`src/rtl/serial_sub_4bit.sv`:
```
// serial_sub_4bit: bit-serial a - b with borrow out, LSB first, one bit
// per clock through a single full-subtractor cell and a borrow flop.
// Ports: clk, rst (sync, active-high), start, a, b -> busy, done, d, bo
// Optional: ovf (signed overflow) when SERIAL_SUB_OVF_EN is defined.
module serial_sub_4bit #(
  parameter int WIDTH = 4
) (
  input  logic             clk,
  input  logic             rst,
  input  logic             start,
  input  logic [WIDTH-1:0] a,
  input  logic [WIDTH-1:0] b,
  output logic             busy,
  output logic             done,
  output logic [WIDTH-1:0] d,
`ifdef SERIAL_SUB_OVF_EN
  output logic             bo,
  output logic             ovf
`else
  output logic             bo
`endif
);

  localparam int CW = (WIDTH > 2) ? $clog2(WIDTH) : 1;

  typedef enum logic [1:0] {
    S_IDLE,
    S_SHIFT,
    S_DONE
  } state_t;

  state_t           r_state;
  logic [WIDTH-1:0] r_sa;
  logic [WIDTH-1:0] r_sb;
  logic             r_br;
  logic [CW-1:0]    r_cnt;

  logic             w_x;
  logic             w_br_nxt;
  logic             w_last;
  logic [WIDTH-1:0] w_sa_nxt;

  // Full-subtractor cell
  assign w_x      = r_sa[0] ^ r_sb[0] ^ r_br;
  assign w_br_nxt = (~r_sa[0] & r_sb[0]) |
                    (~(r_sa[0] ^ r_sb[0]) & r_br);
  assign w_last   = (r_cnt == CW'(WIDTH - 1));

  // Difference bits enter the minuend register from the top as its
  // bits leave from the bottom; after WIDTH shifts it holds the result.
  assign w_sa_nxt = {w_x, r_sa[WIDTH-1:1]};

`ifdef SERIAL_SUB_OVF_EN
  logic r_a_msb;
  logic r_b_msb;
  logic w_ovf;

  // Signs differ and the result sign departs from the minuend's sign.
  assign w_ovf = (r_a_msb ^ r_b_msb) & (w_x ^ r_a_msb);
`endif

  always_ff @(posedge clk) begin
    if (rst) begin
      r_state <= S_IDLE;
      r_sa    <= '0;
      r_sb    <= '0;
      r_br    <= 1'b0;
      r_cnt   <= '0;
      busy    <= 1'b0;
      done    <= 1'b0;
      d       <= '0;
      bo      <= 1'b0;
`ifdef SERIAL_SUB_OVF_EN
      r_a_msb <= 1'b0;
      r_b_msb <= 1'b0;
      ovf     <= 1'b0;
`endif
    end else begin
      unique case (r_state)
        S_IDLE: begin
          done <= 1'b0;
          if (start) begin
            r_sa    <= a;
            r_sb    <= b;
            r_br    <= 1'b0;
            r_cnt   <= '0;
            busy    <= 1'b1;
            r_state <= S_SHIFT;
`ifdef SERIAL_SUB_OVF_EN
            r_a_msb <= a[WIDTH-1];
            r_b_msb <= b[WIDTH-1];
`endif
          end
        end
        S_SHIFT: begin
          r_sa  <= w_sa_nxt;
          r_sb  <= {1'b0, r_sb[WIDTH-1:1]};
          r_br  <= w_br_nxt;
          r_cnt <= r_cnt + 1'b1;
          if (w_last) begin
            // Result and borrow land on the outputs as DONE is entered.
            d       <= w_sa_nxt;
            bo      <= w_br_nxt;
            done    <= 1'b1;
            r_state <= S_DONE;
`ifdef SERIAL_SUB_OVF_EN
            ovf     <= w_ovf;
`endif
          end
        end
        S_DONE: begin
          done    <= 1'b0;
          busy    <= 1'b0;
          r_cnt   <= '0;
          r_br    <= 1'b0;
          r_state <= S_IDLE;
        end
        default: begin
          done    <= 1'b0;
          busy    <= 1'b0;
          r_state <= S_IDLE;
        end
      endcase
    end
  end

endmodule

```
`config.mk`:
```
export PLATFORM = asap7
export DESIGN_NAME = serial_sub_4bit
export DESIGN_NICKNAME = d
export VERILOG_FILES = /design/src/rtl/serial_sub_4bit.sv
export SDC_FILE = /design/constraint.sdc
export NUM_CORES = 1
export LEC_CHECK = 0
export BUFFER_PORTS_ARGS = -buffer_cell BUFx3_ASAP7_75t_R
export CAP_MARGIN = 0
export CORE_ASPECT_RATIO = 1.2
export CORE_UTILIZATION = 50
export CORNER = WC
export DETAILED_ROUTE_END_ITERATION = 12
export HOLD_SLACK_MARGIN = 6.0
export MAX_ROUTING_LAYER = M5
export PLACE_DENSITY = 0.73
export SLEW_MARGIN = 10
export SYNTH_ARGS = -nofsm -noshare
export SYNTH_HDL_FRONTEND = slang
export SYNTH_SLANG_ARGS = --single-unit
```
`constraint.sdc`:
```
# times in ps, capacitances in fF
create_clock -name clk -period 602 [get_ports clk]
set_input_delay 30.1 -clock clk [delete_from_list [all_inputs] [get_ports clk]]
set_output_delay 30.1 -clock clk [all_outputs]
set_load 5 [all_outputs]
```
`asap7_excerpts/config.mk`:
```
# Excerpt of asap7/config.mk
# The design's config.mk overrides what is set with ?=.
export DONT_USE_CELLS          = *x1p*_ASAP7* *xp*_ASAP7*
export DONT_USE_CELLS          += SDF* ICG*
export IO_PLACER_H             ?= M4
export IO_PLACER_V             ?= M5
export MIN_ROUTING_LAYER       ?= M2
export MIN_CLK_ROUTING_LAYER   ?= M4
export MAX_ROUTING_LAYER       ?= M7
```
`asap7_excerpts/tech.lef`:
```
# Excerpt of asap7/lef/asap7_tech_1x_201209.lef
LAYER M2
  TYPE ROUTING ;
  DIRECTION HORIZONTAL ;
  WIDTH 0.018 ;
  PITCH 0.045 0.036 ;
END M2
LAYER M3
  TYPE ROUTING ;
  DIRECTION VERTICAL ;
  PITCH 0.036 ;
  WIDTH 0.018 ;
END M3
LAYER M4
  TYPE ROUTING ;
  DIRECTION HORIZONTAL ;
  PITCH 0.048 ;
  WIDTH 0.024 ;
END M4
LAYER M5
  TYPE ROUTING ;
  DIRECTION VERTICAL ;
  PITCH 0.048 ;
  WIDTH 0.024 ;
END M5
LAYER M6
  TYPE ROUTING ;
  DIRECTION HORIZONTAL ;
  PITCH 0.064 ;
  WIDTH 0.032 ;
END M6
LAYER M7
  TYPE ROUTING ;
  DIRECTION VERTICAL ;
  PITCH 0.064 ;
  WIDTH 0.032 ;
  TYPE ROUTING ;
  DIRECTION VERTICAL ;
END M7
# Excerpt of asap7/lef/asap7sc7p5t_28_R_1x_220121a.lef
SITE asap7sc7p5t
  CLASS CORE ;
  SIZE 0.054 BY 0.270 ;
END asap7sc7p5t
```
`asap7_excerpts/setRC.tcl`:
```
# Excerpt of asap7/setRC.tcl
# kohm/um and fF/um, for estimates until the routed wires are extracted.
set_layer_rc -layer M2 -resistance 4.62311E-02 -capacitance 1.84542E-01
set_layer_rc -layer M3 -resistance 3.63251E-02 -capacitance 1.53955E-01
set_layer_rc -layer M4 -resistance 2.03083E-02 -capacitance 1.89434E-01
set_layer_rc -layer M5 -resistance 1.93005E-02 -capacitance 1.71593E-01
set_layer_rc -layer M6 -resistance 1.18619E-02 -capacitance 1.76146E-01
set_layer_rc -layer M7 -resistance 1.25311E-02 -capacitance 1.47030E-01
set_wire_rc -signal -resistance 3.23151E-02 -capacitance 1.73323E-01
set_wire_rc -clock -resistance 5.13971E-02 -capacitance 1.44549E-01
```
`asap7_excerpts/cells.lib`:
```
/* An excerpt, not the whole library; the values are those that the flow read. Cells: for some kinds
   of gate, the type with the most instances after synthesis of run 1. Some cells of the worst setup
   path after synthesis of run 1 are included. Delay tables are given for some arcs of that path,
   cut to the rows and columns near its slews and loads. Of an arc's conditions, only those that set
   its delay on the path are kept. The other tables are samples, cut to their first index points.
   Units and nominal conditions, the same in each file, are given once. Other cells, attributes and
   tables are omitted. */
/* asap7/lib/NLDM/asap7sc7p5t_INVBUF_RVT_SS_nldm_220122.lib.gz */
library (asap7sc7p5t_INVBUF_RVT_SS_nldm_211120) {
  delay_model : table_lookup;
  capacitive_load_unit (1,ff);
  leakage_power_unit : "1pW";
  time_unit : "1ps";
  voltage_unit : "1V";
  nom_temperature : 100;
  nom_voltage : 0.63;
  operating_conditions (PVT_0P63V_100C) {
    process : 1;
    temperature : 100;
    voltage : 0.63;
  }
  lu_table_template (delay_template_7x7_x1) {
    variable_1 : input_net_transition;
    variable_2 : total_output_net_capacitance;
  }
  cell (BUFx6f_ASAP7_75t_R) {
    area : 0.1458;
    pin (Y) {
      direction : output;
      function : "A";
      timing () {
        related_pin : "A";
        timing_sense : positive_unate;
        timing_type : combinational;
        cell_rise (delay_template_7x7_x1) {
          index_1 ("10, 20, 40");
          index_2 ("2.88, 5.76");
          values ( \
            "22.4354, 26.2877", \
            "26.0903, 29.8465", \
            "32.6793, 36.4116" \
          );
        }
      }
    }
    pin (A) {
      direction : input;
      capacitance : 1.11924;
      rise_capacitance : 1.11924;
      fall_capacitance : 1.11802;
    }
  }
  cell (INVx1_ASAP7_75t_R) {
    area : 0.04374;
    leakage_power () {
      value : 707.158;
    }
    pin (Y) {
      direction : output;
      function : "!A";
    }
    pin (A) {
      direction : input;
      capacitance : 0.578766;
      rise_capacitance : 0.578766;
      fall_capacitance : 0.578112;
    }
  }
}
/* asap7/lib/NLDM/asap7sc7p5t_OA_RVT_SS_nldm_211120.lib.gz */
library (asap7sc7p5t_OA_RVT_SS_nldm_211120) {
  lu_table_template (delay_template_7x7_x1) {
    variable_1 : input_net_transition;
    variable_2 : total_output_net_capacitance;
  }
  power_lut_template (power_template_7x7_x1) {
    variable_1 : input_transition_time;
    variable_2 : total_output_net_capacitance;
  }
  cell (OA211x2_ASAP7_75t_R) {
    area : 0.11664;
    pin (Y) {
      direction : output;
      function : "(A1 * B * C) + (A2 * B * C)";
      timing () {
        related_pin : "B";
        timing_sense : positive_unate;
        timing_type : combinational;
        when : "(A1 * !A2 * C)";
        cell_rise (delay_template_7x7_x1) {
          index_1 ("20, 40");
          index_2 ("1.44, 2.88");
          values ( \
            "42.9015, 49.4173", \
            "48.0849, 54.5806" \
          );
        }
      }
    }
    pin (A1) {
      direction : input;
      capacitance : 0.452518;
      rise_capacitance : 0.450054;
      fall_capacitance : 0.452518;
    }
    pin (A2) {
      direction : input;
      capacitance : 0.481403;
      rise_capacitance : 0.481403;
      fall_capacitance : 0.480953;
    }
    pin (B) {
      direction : input;
      capacitance : 0.364942;
      rise_capacitance : 0.364942;
      fall_capacitance : 0.359935;
    }
    pin (C) {
      direction : input;
      capacitance : 0.375156;
      rise_capacitance : 0.375156;
      fall_capacitance : 0.368269;
    }
  }
  cell (OA21x2_ASAP7_75t_R) {
    area : 0.10206;
    leakage_power () {
      value : 2495.68;
    }
    pin (Y) {
      direction : output;
      function : "(A1 * B) + (A2 * B)";
      internal_power () {
        related_pin : "B";
        when : "(!A1 * A2)";
        rise_power (power_template_7x7_x1) {
          index_1 ("5, 10, 20");
          index_2 ("1.44, 2.88, 5.76");
          values ( \
            "0.137654, 0.143701, 0.149335", \
            "0.135728, 0.141562, 0.147293", \
            "0.132475, 0.137758, 0.143481" \
          );
        }
      }
    }
    pin (A1) {
      direction : input;
      capacitance : 0.513005;
      rise_capacitance : 0.508331;
      fall_capacitance : 0.513005;
    }
    pin (A2) {
      direction : input;
      capacitance : 0.542924;
      rise_capacitance : 0.542924;
      fall_capacitance : 0.542145;
    }
    pin (B) {
      direction : input;
      capacitance : 0.531608;
      rise_capacitance : 0.531608;
      fall_capacitance : 0.525547;
    }
  }
}
/* asap7/lib/NLDM/asap7sc7p5t_SEQ_RVT_SS_nldm_220123.lib */
library (asap7sc7p5t_SEQ_RVT_SS_nldm_220123) {
  lu_table_template (delay_template_7x7) {
    variable_1 : input_net_transition;
    variable_2 : total_output_net_capacitance;
  }
  power_lut_template (passive_power_template_7x1) {
    variable_1 : input_transition_time;
  }
  cell (DFFHQNx1_ASAP7_75t_R) {
    area : 0.2916;
    leakage_power () {
      value : 3148.24;
    }
    pin (QN) {
      direction : output;
      function : "IQN";
      timing () {
        related_pin : "CLK";
        timing_sense : non_unate;
        timing_type : rising_edge;
        cell_fall (delay_template_7x7) {
          index_1 ("5, 10, 20");
          index_2 ("1.44, 2.88");
          values ( \
            "77.2515, 90.3294", \
            "79.0601, 92.1511", \
            "82.6789, 95.7604" \
          );
        }
      }
    }
    pin (CLK) {
      direction : input;
      capacitance : 0.446638;
      rise_capacitance : 0.446567;
      fall_capacitance : 0.446638;
      internal_power () {
        when : "(!D * !QN)";
        fall_power (passive_power_template_7x1) {
          index_1 ("5, 10, 20");
          values ( \
            "0.451302, 0.449199, 0.445102" \
          );
        }
      }
    }
    pin (D) {
      direction : input;
      capacitance : 0.524726;
      rise_capacitance : 0.524726;
      fall_capacitance : 0.518657;
    }
    ff (IQN,IQNN) {
      clocked_on : "CLK";
      next_state : "!D";
    }
  }
}
/* asap7/lib/NLDM/asap7sc7p5t_SIMPLE_RVT_SS_nldm_211120.lib.gz */
library (asap7sc7p5t_SIMPLE_RVT_SS_nldm_211120) {
  lu_table_template (delay_template_7x7_x1) {
    variable_1 : input_net_transition;
    variable_2 : total_output_net_capacitance;
  }
  cell (NAND2x1_ASAP7_75t_R) {
    area : 0.08748;
    leakage_power () {
      value : 1019.9;
    }
    pin (Y) {
      direction : output;
      function : "(!A) + (!B)";
      timing () {
        related_pin : "B";
        timing_sense : negative_unate;
        timing_type : combinational;
        cell_rise (delay_template_7x7_x1) {
          index_1 ("5, 10, 20");
          index_2 ("0.72, 1.44");
          values ( \
            "12.3744, 17.2705", \
            "13.9611, 18.9133", \
            "17.548, 22.3197" \
          );
        }
      }
    }
    pin (A) {
      direction : input;
      capacitance : 0.924899;
      rise_capacitance : 0.924899;
      fall_capacitance : 0.89242;
    }
    pin (B) {
      direction : input;
      capacitance : 0.924444;
      rise_capacitance : 0.924352;
      fall_capacitance : 0.924444;
    }
  }
  cell (OR2x2_ASAP7_75t_R) {
    area : 0.08748;
    pin (Y) {
      direction : output;
      function : "(A) + (B)";
      timing () {
        related_pin : "A";
        timing_sense : positive_unate;
        timing_type : combinational;
        cell_fall (delay_template_7x7_x1) {
          index_1 ("40, 80");
          index_2 ("1.44, 2.88, 5.76");
          values ( \
            "44.2834, 49.4875, 58.1488", \
            "52.104, 57.5934, 66.4009" \
          );
        }
      }
    }
    pin (A) {
      direction : input;
      capacitance : 0.473034;
      rise_capacitance : 0.464643;
      fall_capacitance : 0.473034;
    }
    pin (B) {
      direction : input;
      capacitance : 0.486821;
      rise_capacitance : 0.486821;
      fall_capacitance : 0.485815;
    }
  }
  cell (OR3x1_ASAP7_75t_R) {
    area : 0.08748;
    pin (Y) {
      direction : output;
      function : "(A) + (B) + (C)";
      timing () {
        related_pin : "C";
        timing_sense : positive_unate;
        timing_type : combinational;
        cell_fall (delay_template_7x7_x1) {
          index_1 ("20, 40, 80");
          index_2 ("0.72, 1.44, 2.88");
          values ( \
            "46.2898, 51.8108, 60.8392", \
            "49.9615, 55.4759, 64.4735", \
            "55.8616, 61.5917, 70.8082" \
          );
        }
      }
    }
    pin (A) {
      direction : input;
      capacitance : 0.549179;
      rise_capacitance : 0.549179;
      fall_capacitance : 0.548439;
    }
    pin (B) {
      direction : input;
      capacitance : 0.510903;
      rise_capacitance : 0.504309;
      fall_capacitance : 0.510903;
    }
    pin (C) {
      direction : input;
      capacitance : 0.511424;
      rise_capacitance : 0.50249;
      fall_capacitance : 0.511424;
    }
  }
}
```
Cells and area after synthesis of run 1, for the excerpt's cell types --
Cells by type:
- DFFHQNx1 | count 20, area 5.832 um^2
- INVx1 | count 17, area 0.744 um^2
- OA21x2 | count 12, area 1.225 um^2
- NAND2x1 | count 12, area 1.050 um^2
- OA211x2 | count 11, area 1.283 um^2
- BUFx6f | count 9, area 1.312 um^2
- OR3x1 | count 3, area 0.262 um^2
- OR2x2 | count 2, area 0.175 um^2
- other types (14) | count 34, area 3.499 um^2
- total | count 120, area 15.382 um^2

Worst setup path after synthesis of run 1, arc by arc --
Ideal clock, no wire load.
Launch: path kind flip-flop to flip-flop, launch clock arrival 0.0 ps
Arcs:
- DFFHQNx1 | arc CLK->QN, edge in and out rise->fall, slew at the input 0.0 ps, fanout 4, load 2.41 fF, arc delay 84.2 ps, arrival at the output 84.2 ps
- OR2x2 | arc A->Y, edge in and out fall->fall, slew at the input 50.1 ps, fanout 3, load 1.84 fF, arc delay 47.7 ps, arrival at the output 131.9 ps
- OR3x1 | arc C->Y, edge in and out fall->fall, slew at the input 20.2 ps, fanout 2, load 2.04 fF, arc delay 55.6 ps, arrival at the output 187.5 ps
- BUFx6f | arc A->Y, edge in and out fall->fall, slew at the input 31.9 ps, fanout 10, load 7.06 fF, arc delay 37.6 ps, arrival at the output 225.1 ps
- NAND2x1 | arc B->Y, edge in and out fall->rise, slew at the input 19.5 ps, fanout 1, load 0.36 fF, arc delay 15.0 ps, arrival at the output 240.1 ps
- OA211x2 | arc B->Y, edge in and out rise->rise, slew at the input 23.3 ps, fanout 1, load 1.12 fF, arc delay 42.3 ps, arrival at the output 282.4 ps
- BUFx6f | arc A->Y, edge in and out rise->rise, slew at the input 21.6 ps, fanout 1, load 0.52 fF, arc delay 23.6 ps, arrival at the output 306.0 ps
End of the path: data arrival time 306.0 ps, required time 575.1 ps, slack 269.2 ps

==> results of run 1 <==
-- cells in the mapped netlist --
| cell | number |
|---|---|
| DFFHQNx1_ASAP7_75t_R | 20 |
| INVx1_ASAP7_75t_R | 17 |
| NAND2x1_ASAP7_75t_R | 12 |
| OA21x2_ASAP7_75t_R | 12 |
| OA211x2_ASAP7_75t_R | 11 |
| BUFx6f_ASAP7_75t_R | 9 |
| AND3x1_ASAP7_75t_R | 6 |
| AO21x1_ASAP7_75t_R | 6 |
| BUFx2_ASAP7_75t_R | 6 |
| AOI221x1_ASAP7_75t_R | 3 |
| OR3x1_ASAP7_75t_R | 3 |
| AND2x2_ASAP7_75t_R | 2 |
| AND4x1_ASAP7_75t_R | 2 |
| INVx2_ASAP7_75t_R | 2 |
| OR2x2_ASAP7_75t_R | 2 |
| AO32x1_ASAP7_75t_R | 1 |
| AOI211x1_ASAP7_75t_R | 1 |
| BUFx3_ASAP7_75t_R | 1 |
| FAx1_ASAP7_75t_R | 1 |
| INVx3_ASAP7_75t_R | 1 |
| NOR2x1_ASAP7_75t_R | 1 |
| XNOR2x2_ASAP7_75t_R | 1 |
-- registers in the layout (all words and copies together), names as in the netlist --
register / count
bo: 1
busy: 1
d: 4
done: 1
r_br: 1
r_cnt: 2
r_sa: 4
r_sb: 4
r_state: 2
-- logic make-up (layout without fill, tap and decap cells) --
group           after synthesis  in the layout  share of synthesized area, %
flops                        20             20                          37.9
compound gates               34             34                          25.6
xor+xnor                      1              1                          1.04
simple gates                 28             28                          16.1
buf+inv                      36             46                          18.0
fa+ha+maj                     1              1                          1.33
-- worst max path at each step --
| stage | startpoint | end | slack [ps] |
|---|---|---|---|
| global route | r_state[1] | d[1] | 186 |
| detailed placement | r_state[1] | d[1] | 209 |
| finish | r_state[1] | d[1] | 201 |
| global placement | r_state[1] | d[1] | 225 |
| CTS | r_state[1] | d[1] | 203 |
| floorplan | r_cnt[0] | d[3] | 269 |
-- layer usage --
layer | part of all wire [%] | track usage (%) | vias up
M7 | 0 | - | -
M6 | 0 | - | 0
M5 | 3.0 | 2.02 | 0
M4 | 5.6 | 1.54 | 9
M3 | 50 | 11.0 | 43
M2 | 41 | 11.4 | 507
M1 | - | - | 408
-- through the flow --
| step | hold slack, ps | area [µm²] | setup WS (ps) | utilization (%) | cells |
|---|---|---|---|---|---|
| after floorplan | 50.4 | 15.4 | 269 | - | 120 |
| after global placement | 59.6 | 16.3 | 225 | 54.7 | 165 |
| after detailed placement | 59.1 | 16.3 | 209 | 54.7 | 165 |
| after CTS | 11.5 | 17.0 | 203 | 57.0 | 174 |
| after global routing | 11.4 | 17.0 | 186 | 57.0 | 174 |
| final | 13.7 | 17.0 | 201 | 57.0 | 174 |
-- layout make-up --
type | count | area share [%]
repair buffers | 22 | 10.9
flip-flops and latches | 20 | 34.3
clock buffers | 4 | 1.97
well taps | 44 | 7.54
multi-input cells | 64 | 39.8
inverters | 20 | 5.48
-- report_power, final --
group / total, µW / switching (µW) / internal, µW
clock network: 15.7 / 9.35 / 6.37
registers: 33.8 / 1.18 / 32.6
logic: 10.9 / 4.91 / 5.83
-- placed cells by master, fill, tap and decap left out --
master	n
BUFx4f_ASAP7_75t_R	1
BUFx2_ASAP7_75t_R	8
BUFx3_ASAP7_75t_R	17
OR2x2_ASAP7_75t_R	2
INVx1_ASAP7_75t_R	17
OA211x2_ASAP7_75t_R	11
NOR2x1_ASAP7_75t_R	1
DFFHQNx1_ASAP7_75t_R	20
INVx2_ASAP7_75t_R	2
XNOR2x2_ASAP7_75t_R	1
AO32x1_ASAP7_75t_R	1
AND2x2_ASAP7_75t_R	2
AND4x1_ASAP7_75t_R	2
NAND2x1_ASAP7_75t_R	12
AND3x1_ASAP7_75t_R	6
AOI211x1_ASAP7_75t_R	1
OA21x2_ASAP7_75t_R	12
FAx1_ASAP7_75t_R	1
OR3x1_ASAP7_75t_R	3
AO21x1_ASAP7_75t_R	6
INVx3_ASAP7_75t_R	1
AOI221x1_ASAP7_75t_R	3
-- worst max-delay path, cell delays in order, from the launching register on --
cell                  delay [ps]
DFFHQNx1_ASAP7_75t_R         157
INVx2_ASAP7_75t_R             46
OR3x1_ASAP7_75t_R            100
NAND2x1_ASAP7_75t_R           32
OA211x2_ASAP7_75t_R           44
==> summary.md, run 1 <==
| Metric | Value |
|---|---|
| Number of instances in the synthesized netlist | 120 |
| Clock slew at the register clock pins of the worst setup and hold paths | 52 ps |
| Number of buffers added by the clock tree synthesis step | 3 |
| Required arrival time at the worst endpoint | 650 ps |
| Routed wire length | 233 µm |
| Number of port buffers | 17 |
| Initial core utilization | 51.6% |
| Area added between synthesis and finish | 10.6% |
| Vias in the first global route | 965 |
| Post-Synthesis Net Count | 132 |
| Hold-fix buffers, CTS | 5 |
| Area used by multi-input combinational logic | 6.78 µm² |
| Worst hold path depth | 3 |
| Maximum count of clock buffers along a single path | 2 |
| Pin count of the biggest net entering global routing | 17 |
| Hold crit path type | primary input to flip-flop |
| Cells taking the most area after synthesis | DFFHQNx1_ASAP7_75t_R, BUFx6f_ASAP7_75t_R, OA211x2_ASAP7_75t_R |
| Length of the first detailed-routing pass in iterations | 2 |
| Number of flip-flops and latches in the synthesized netlist | 20 |
| Worst Path Arrival | 449 ps |
| Setup crit end kind | flip-flop |
| Nets@finish | 143 |
| Mean instance size in the synthesized netlist | 0.128 µm² |
| Top achievable clock speed | 2490 MHz |
| Average wire per cell in the routed design | 1.34 µm |
| Routed wire length on M4 | 13 µm |
| Minimum clock period | 401 ps |
| Total number of yosys warnings | 1 |
| Maximum vdd ir drop | 1.83 mV |
| Headroom to the max-slew limit | 47.1% |
| DRT M2 WL | 95 µm |
| I/O pin cnt | 18 |
| Worst reg2reg path depth | 4 |
| Post-CTS sizing | 0 |
| Number of rows in the core area | 22 |
| H-Tree Level Count | 1 |
| Cell area after synthesis | 15.4 µm² |
| Weighted congestion at the end of routability-driven global placement | 0.519 |
| Die area | 57.0 µm² |
| Number of fillers in the final layout | 166 |
| Capture point of the worst reg-to-reg path | d[1] |
| Type of element launching the critical path | flip-flop |
| Start point of the worst hold path | start |
| Setup_tns | 0 ps |
| Power Dens Cells | 3550 nW/µm² |
| Least-Margin Pin Slew | 169 ps |
| Final Power | 60.4 µW |
| Count of unresolved DRC violations after routing | 0 |
| Wire length of the first global-routing pass | 404 µm |
| Max capacitance violation total | 0 |
| Vert. Die Dim | 8.08 µm |
| Routed length on M3 | 117 µm |
| Portion of synthesized cell area occupied by the leading cell type | 37.9% |
| Seq/Total Area, Yosys | 37.9% |
| Detail Route Antenna Nets | 0 |
| Detailed-route via count | 967 |
| FF+latch area | 5.83 µm² |
| Aggregate global routing overflow | 0 |
| Clock insertion delay at the later pin of the skew report | 68 ps |
| Endpoint of the worst hold-timing path | busy |
| Startpoint of the lowest-slack register-to-register path | r_state[1] |
| Register-to-register setup slack | 201 ps |
| Initial DRC count | 36 |
| Share of final-layout standard cells stronger than drive strength 1 | 43.8% |
| Hpwl dp | 173 µm |
| Unrepaired setup endpoints after global routing | no |
| TritonCTS clock tree | built |
| Kind of critical path | flip-flop to flip-flop |
| Setup skew after layout | 6.38 ps |
| Count of antenna diodes in the layout | 0 |
| Final number of max-transition violations | 0 |
| CTS sink count | 20 |
| Count of different cell masters after synthesis | 22 |
| Post-route clock period utilization | 66.6% |
| Placeable Area | 29.8 µm² |
| Largest fanout on the critical path | 14 |
| Final Hold Vio Count | 0 |
| Biggest area consumer among synthesized cells | DFFHQNx1_ASAP7_75t_R |
| Post-CTS setup buffers | 0 |
| Static leakage | 0.205 µW |
| Average vias per placed instance | 5.56 |
| Final setup violation count | 0 |
| Die width | 7.06 µm |
| Clock Tree Root | BUFx2_ASAP7_75t_R |
| Run status | completed |
| GR Util All Layers | 6.96% |
(Power assumes the default switching activity.)
==> run 2, diff against run 1 <==
--- a/config.mk
+++ b/config.mk
@@ -13,7 +13,7 @@
 export DETAILED_ROUTE_END_ITERATION = 12
 export HOLD_SLACK_MARGIN = 6.0
 export MAX_ROUTING_LAYER = M5
-export PLACE_DENSITY = 0.73
+export PLACE_DENSITY = 0.76
 export SLEW_MARGIN = 10
 export SYNTH_ARGS = -nofsm -noshare
 export SYNTH_HDL_FRONTEND = slang
==> constraint.sdc (replaced) <==
# times in ps, capacitances in fF
create_clock -name clk -period 350 [get_ports clk]
set_input_delay 17.5 -clock clk [delete_from_list [all_inputs] [get_ports clk]]
set_output_delay 17.5 -clock clk [all_outputs]
set_load 5 [all_outputs]
==> run 2 against run 1 <==
Total power increased by 71%. Clock skew increased by 0.71 ps. Register-to-register slack got worse by 180 ps. First-iteration DRC count increased by 2.8%. Sequential share of layout area decreased by 1.4 points. Wire length increased by 2.1%. Non-clock buffer count increased by 10. Global-route usage decreased by 0.093 points.
==> summary.md, run 2 (synthesis results as in run 1) <==
| Metric | Value |
|---|---|
| Placeable Area | 29.8 µm² (unchanged) |
| Number of rows in the core area | 22 (unchanged) |
| Most common library cell in the layout ignoring fill and taps | DFFHQNx1_ASAP7_75t_R |
| TritonCTS clock tree | built |
| GR Util All Layers | 6.86% (-0.093 points) |
| Initial core utilization | 51.6% (unchanged) |
| Least-Margin Pin Slew | 139 ps (-30.0 ps) |
| Type of element launching the critical path | flip-flop |
| Maximum count of clock buffers along a single path | 2 (unchanged) |
| Routed wire length | 238 µm (+2.1%) |
| Average vias per placed instance | 5.53 (-0.55%) |
| H-Tree Level Count | 1 (unchanged) |
| Weighted congestion at the end of routability-driven global placement | 0.518 (-0.27%) |
| Count of antenna diodes in the layout | 0 (unchanged) |
| Detail Route Antenna Nets | 0 (unchanged) |
| Clock Tree Root | BUFx2_ASAP7_75t_R |
| Share of final-layout standard cells stronger than drive strength 1 | 48.6% (+4.7 points) |
| Cells along the critical path | FAx1, OR3x1, OA211x2, OA21x2 |
| Count of unresolved DRC violations after routing | 0 (unchanged) |
| Power Dens Cells | 5830 nW/µm² (+64%) |
| Vert. Die Dim | 8.08 µm (unchanged) |
| Crit path max-delay cell type | DFFHQNx1_ASAP7_75t_R |
| Area added between synthesis and finish | 15.2% |
| Dpl cells | 170 (+3.0%) |
| Number of fillers in the final layout | 163 (-1.8%) |
| Final setup violation count | 0 (unchanged) |
| Largest stage delay, worst path | 106 ps (-50 ps) |
| Hold crit path type | primary input to flip-flop |
| Top achievable clock speed | 2990 MHz (+20%) |
| Placed Instance Area | 16.7 µm² (+2.2%) |
| Largest registers ranked by flip-flop count | d x4, r_sa x4, r_sb x4 |
| Required arrival time at the worst endpoint | 421 ps (-230 ps) |
| Worst-case setup margin in the final layout | 16.1 ps (-185 ps) |
| Average wire per cell in the routed design | 1.29 µm (-3.4%) |
| Largest fanout on the critical path | 2 (-12) |
| Max capacitance violation total | 0 (unchanged) |
| Clock insertion delay at the later pin of the skew report | 70 ps (+2 ps) |
| Setup_tns | 0 ps (unchanged) |
| Unrepaired setup endpoints after global routing | no |
| Final number of max-transition violations | 0 (unchanged) |
| Clock slew at the register clock pins of the worst setup and hold paths | 58 ps (+5 ps) |
| Area of all placed cells without fillers | 17.7 µm² (+4.1%) |
| Fin Hold WS | 9.94 ps (-3.74 ps) |
| Run status | completed |
| Number of buffers added by the clock tree synthesis step | 3 (unchanged) |
| Aggregate global routing overflow | 0 (unchanged) |
| Final Hold Vio Count | 0 (unchanged) |
| I/O pin cnt | 18 (unchanged) |
| Vias in the first global route | 976 (+1.1%) |
| Highest-count cells in the layout ignoring fill and taps | DFFHQNx1_ASAP7_75t_R, BUFx2_ASAP7_75t_R, INVx1_ASAP7_75t_R, BUFx3_ASAP7_75t_R |
| Worst Path Arrival | 405 ps (-45 ps) |
| Hpwl dp | 178 µm (+2.8%) |
| Die width | 7.06 µm (unchanged) |
| Initial DRC count | 37 (+2.8%) |
| Nets@finish | 153 (+7.0%) |
| Maximum vdd ir drop | 3.28 mV (+80%) |
| Headroom to the max-slew limit | 56.5% (+9.4 points) |
| Number of port buffers | 17 (unchanged) |
| Detailed-route via count | 1017 (+5.2%) |
| Wire length of the first global-routing pass | 400 µm (-0.99%) |
| Setup crit end kind | flip-flop |
| Pin count of the biggest net entering global routing | 17 (unchanged) |
| DP Worst Slack | 11.6 ps (-198 ps) |
| Length of the first detailed-routing pass in iterations | 3 (+1) |
| Kind of critical path | flip-flop to flip-flop |
| Final cell count without fillers | 184 (+5.7%) |
| Setup skew after layout | 7.09 ps (+0.708 ps) |
| CTS sink count | 20 (unchanged) |
| Die area | 57.0 µm² (unchanged) |
| Post-route clock period utilization | 95.4% (+29 points) |
| Static leakage | 0.215 µW (+5.1%) |
| Minimum clock period | 334 ps (-67.1 ps) |
[run 2: changes by cell type in the layout (fill, tap and decap cells not counted)]
cell                delta
OR3x2_ASAP7_75t_R      +1
OR3x1_ASAP7_75t_R      -1
BUFx4f_ASAP7_75t_R     -1
BUFx2_ASAP7_75t_R     +10
INVx3_ASAP7_75t_R      +1
[run 2: metal layers]
layer / routed length, µm / GRT usage (%) / vias to the layer above
M1: - / - / 428
M2: 92 / 11.0 / 539
M3: 123 / 10.8 / 38
M4: 12 / 1.62 / 12
M5: 8 / 2.31 / 0
M6: 0 / - / 0
M7: 0 / - / -
[run 2: stage by stage]
| step | util, % | total power [µW] |
|---|---|---|
| 3_5_place_dp | 55.9 | 79.0 |
| 5_1_grt | 59.4 | 106 |
| 3_3_place_gp | 55.9 | 78.7 |
| 2_1_floorplan | - | 76.8 |
| 4_1_cts | 59.1 | 104 |
| 6_report | 59.4 | 103 |
[run 2: layout make-up]
class | instances | area [µm²] | area share (%)
Clock buffer | 3 | 0.219 | 1.23
Clock inverter | 1 | 0.0729 | 0.412
Inverter | 20 | 0.933 | 5.27
Multi-Input combinational cell | 64 | 6.79 | 38.4
Sequential cell | 20 | 5.83 | 32.9
Tap cell | 44 | 1.28 | 7.24
Timing Repair Buffer | 32 | 2.58 | 14.6
[run 2: timing repair]
item / CTS / global route
gates resized for setup: 0 / 1
endpoints found under the setup margin: 0 / 3
hold endpoints to repair: 7 / 0
setup buffers: 0 / 1
hold buffers: 9 / 0
[run 2: critical path, delay by kind of cell (launching register included)]
family	cells	cell delay, ps
AND/OR/NAND/NOR	1	52
adder cells (fa/ha/maj)	1	92
AO/OA/AOI/OAI	2	84
flip-flops	1	106
[run 2: where the power goes]
group / internal [µW] / switching (µW) / leakage, µW
registers: 56.1 / 1.66 / 0.0539
clock network: 7.94 / 17.1 / 0.00389
logic: 11.2 / 9.15 / 0.157
[run 2: path summary, 6_finish.rpt]
check / slack (ps) / end / cells past startpoint / startpoint
worst max-delay path: 16 / r_sa[3] / 4 / r_sa[0]
worst min-delay path: 10 / r_sb[2] / 4 / b[2]
worst max register to register: 16 / r_sa[3] / 4 / r_sa[0]
worst min register to register: 85 / done / 1 / done
==> run 3, diff against run 2 <==
--- a/config.mk
+++ b/config.mk
@@ -5,15 +5,16 @@
 export SDC_FILE = /design/constraint.sdc
 export NUM_CORES = 1
 export LEC_CHECK = 0
+export ABC_AREA = 1
 export BUFFER_PORTS_ARGS = -buffer_cell BUFx3_ASAP7_75t_R
-export CAP_MARGIN = 0
+export CAP_MARGIN = 20
 export CORE_ASPECT_RATIO = 1.2
-export CORE_UTILIZATION = 50
+export CORE_UTILIZATION = 51
 export CORNER = WC
 export DETAILED_ROUTE_END_ITERATION = 12
 export HOLD_SLACK_MARGIN = 6.0
 export MAX_ROUTING_LAYER = M5
-export PLACE_DENSITY = 0.76
+export PLACE_DENSITY = 0.77
 export SLEW_MARGIN = 10
 export SYNTH_ARGS = -nofsm -noshare
 export SYNTH_HDL_FRONTEND = slang
==> run 3 against run 2 <==
Clock skew down 1.1 ps. Via count up 4.2%. Synthesized cell count up 9.2%. Critical endpoint is now r_sa[2]. Area after synthesis up 4.3%. Total power up 11%. Clock-buffer cell count up 1. Non-clock buffer count up 8. Wire length up 2.9%. Sequential power up 2%. Critical path depth unchanged.
==> summary.md, run 3 <==
| Metric | Value |
|---|---|
| Average vias per placed instance | 4.98 (-10%) |
| Wire length of the first global-routing pass | 442 µm (+11%) |
| Clock insertion delay at the later pin of the skew report | 70 ps (about the same) |
| Least-Margin Pin Slew | 139 ps (+0.269 ps) |
| Area added between synthesis and finish | 25.5% |
| Setup skew after layout | 6.03 ps (-1.06 ps) |
| Seq/Total Area, Yosys | 36.4% (-1.6 points) |
| Static leakage | 0.231 µW (+7.2%) |
| Post-CTS setup buffers | 0 (unchanged) |
| Max capacitance violation total | 0 (unchanged) |
| Setup crit end kind | flip-flop |
| Maximum vdd ir drop | 3.86 mV (+18%) |
| TritonCTS clock tree | built |
| Endpoint of the worst hold-timing path | r_cnt[0] |
| Weighted congestion at the end of routability-driven global placement | 0.495 (-4.5%) |
| Number of port buffers | 17 (unchanged) |
| Headroom to the max-slew limit | 56.4% (-0.084 points) |
| Top achievable clock speed | 2990 MHz (-0.18%) |
| Biggest area consumer among synthesized cells | DFFHQNx1_ASAP7_75t_R |
| Worst hold path depth | 5 (+1) |
| Portion of synthesized cell area occupied by the leading cell type | 36.4% (-1.6 points) |
| Setup_tns | 0 ps (unchanged) |
| Clock Tree Root | BUFx2_ASAP7_75t_R |
| Number of fillers in the final layout | 168 (+3.1%) |
| Die area | 58.0 µm² (+1.6%) |
| Count of different cell masters after synthesis | 24 (+9.1%) |
| Mean instance size in the synthesized netlist | 0.122 µm² (-4.5%) |
| Hold crit path type | primary input to flip-flop |
| DP Worst Slack | 20.4 ps (+8.86 ps) |
| Die width | 7.12 µm (+0.79%) |
| Worst Path Arrival | 384 ps (-20 ps) |
| Capture point of the worst reg-to-reg path | r_sa[2] |
| Initial core utilization | 53.2% (+1.6 points) |
| Minimum clock period | 335 ps (+0.592 ps) |
| Area of all placed cells without fillers | 20.1 µm² (+14%) |
| Worst-case setup margin in the final layout | 15.5 ps (-0.592 ps) |
| Nets@finish | 182 (+19%) |
| Unrepaired setup endpoints after global routing | no |
| Total number of yosys warnings | 1 (unchanged) |
| Count of unresolved DRC violations after routing | 0 (unchanged) |
| Start point of the worst hold path | rst |
| Highest-count cells in the layout ignoring fill and taps | BUFx2_ASAP7_75t_R, INVx1_ASAP7_75t_R, NOR2x1_ASAP7_75t_R |
| Run status | completed |
| Post-Synthesis Net Count | 143 (+8.3%) |
| Initial DRC count | 1 (-97%) |
| Final Hold Vio Count | 0 (unchanged) |
| Placed Instance Area | 18.3 µm² (+9.9%) |
| Placeable Area | 30.2 µm² (+1.1%) |
| Largest fanout on the critical path | 8 (+6) |
| H-Tree Level Count | 1 (unchanged) |
| Cells taking the most area after synthesis | DFFHQNx1_ASAP7_75t_R, NOR2x1_ASAP7_75t_R, AOI21x1_ASAP7_75t_R |
| Hpwl dp | 185 µm (+4.1%) |
| Power Dens Cells | 5680 nW/µm² (-2.5%) |
| CTS sink count | 20 (unchanged) |
| Routed wire length | 245 µm (+2.9%) |
| Share of final-layout standard cells stronger than drive strength 1 | 34.3% (-14 points) |
| Length of the first detailed-routing pass in iterations | 2 (-1) |
| Startpoint of the lowest-slack register-to-register path | r_state[0] |
| Register-to-register setup slack | 15 ps (about the same) |
| Vert. Die Dim | 8.14 µm (+0.83%) |
| Number of instances in the synthesized netlist | 131 (+9.2%) |
| Number of rows in the core area | 22 (unchanged) |
| I/O pin cnt | 18 (unchanged) |
| Detailed-route via count | 1060 (+4.2%) |
| Maximum count of clock buffers along a single path | 2 (unchanged) |
| Most frequent cells after synthesis | INVx1_ASAP7_75t_R, NOR2x1_ASAP7_75t_R, DFFHQNx1_ASAP7_75t_R |
| Type of element launching the critical path | flip-flop |
| Number of buffers added by the clock tree synthesis step | 3 (unchanged) |
| Detail Route Antenna Nets | 0 (unchanged) |
| Top_reg_cell synth | DFFHQNx1_ASAP7_75t_R |
| Vias in the first global route | 1062 (+8.8%) |
| Clock slew at the register clock pins of the worst setup and hold paths | 55 ps (-2 ps) |
| Worst reg2reg path depth | 4 (unchanged) |
| GR Util All Layers | 7.56% (+0.70 points) |
| Largest registers ranked by flip-flop count | d x4, r_sa x4, r_sb x4 |
| Cell area after synthesis | 16.0 µm² (+4.3%) |
| Count of antenna diodes in the layout | 0 (unchanged) |
| Number of flip-flops and latches in the synthesized netlist | 20 (unchanged) |
| Final setup violation count | 0 (unchanged) |
| Kind of critical path | flip-flop to flip-flop |
| Required arrival time at the worst endpoint | 400 ps (-21 ps) |
| Final number of max-transition violations | 0 (unchanged) |
| Average wire per cell in the routed design | 1.15 µm (-11%) |
| Post-route clock period utilization | 95.6% (+0.17 points) |
| Pin count of the biggest net entering global routing | 16 (-1) |
| Aggregate global routing overflow | 0 (unchanged) |
| Async set-reset flop share out of synthesis | 0% (unchanged) |
| Most common library cell in the layout ignoring fill and taps | BUFx2_ASAP7_75t_R |
## run 3: changes by cell type after synthesis, moves of 8 or more
cell and delta:
NOR2x1_ASAP7_75t_R +21, AOI21x1_ASAP7_75t_R +13, OAI21x1_ASAP7_75t_R +13, OA21x2_ASAP7_75t_R -11, OA211x2_ASAP7_75t_R -10, BUFx6f_ASAP7_75t_R -8
## run 3: final cells by class
cell class                      count  area, µm²  area share, %
Sequential cell                    20       5.83           29.0
Inverter                           25       1.21           6.01
Multi-Input combinational cell     80       8.22           40.9
Timing Repair Buffer               40       3.24           16.1
Tap cell                           44       1.28           6.38
Clock buffer                        4      0.335           1.67
## run 3: cells by family after synthesis
| logic type | after synthesis | synth area share [%] |
|---|---|---|
| AND/OR/NAND/NOR | 49 | 28.6 |
| flip-flops | 20 | 36.4 |
| adder cells (fa/ha/maj) | 1 | 1.27 |
| buffers and inverters | 31 | 12.4 |
| AO/OA/AOI/OAI | 30 | 21.4 |
## run 3: worst max-delay path by stage
stage	start	endpoint	slack [ps]	depth (start not counted)
floorplan	r_sb[0]	r_sa[3]	42	6
global placement	r_state[0]	r_sa[2]	25	4
detailed placement	r_state[0]	r_sb[1]	20	4
CTS	r_state[0]	r_sa[2]	14	4
global route	r_state[0]	r_sa[2]	2	4
finish	r_state[0]	r_sa[2]	15	4
## run 3: through the flow
stage | hold WS (ps) | util [%] | instances | total power [µW]
after global routing | 19.8 | 66.7 | 213 | 118
final | 21.0 | 66.7 | 213 | 114
after global placement | 51.3 | 60.8 | 189 | 85.6
after floorplan | 31.3 | - | 131 | 81.8
after detailed placement | 52.8 | 60.8 | 189 | 86.0
after CTS | 19.5 | 66.7 | 213 | 115
## run 3: layer usage
layer  routed length, µm  share of wire [%]  GRT usage, %  vias up
M2                    89                 36          11.5      543
M4                    13                5.3          2.02       14
M1                     -                  -             -      469
M5                    13                5.3          2.67        0
M3                   129                 53          12.0       34
M7                     0                  0             -        -
M6                     0                  0             -        0
## run 3: worst max-delay path, cell delays in order (launching register included)
cell	delay, ps
DFFHQNx1_ASAP7_75t_R	136
AOI21x1_ASAP7_75t_R	82
INVx4_ASAP7_75t_R	45
NOR2x1_ASAP7_75t_R	30
AOI21x1_ASAP7_75t_R	20
## run 3: power by group
part | internal (µW) | switching, µW
sequential | 56.6 | 2.50
clock | 11.0 | 16.9
combinational | 11.7 | 15.4
## run 3: repair_timing
| action | in CTS | in global routing |
|---|---|---|
| hold endpoints to repair | 14 | 0 |
| resized for setup | 0 | 0 |
| hold buffers | 20 | 0 |
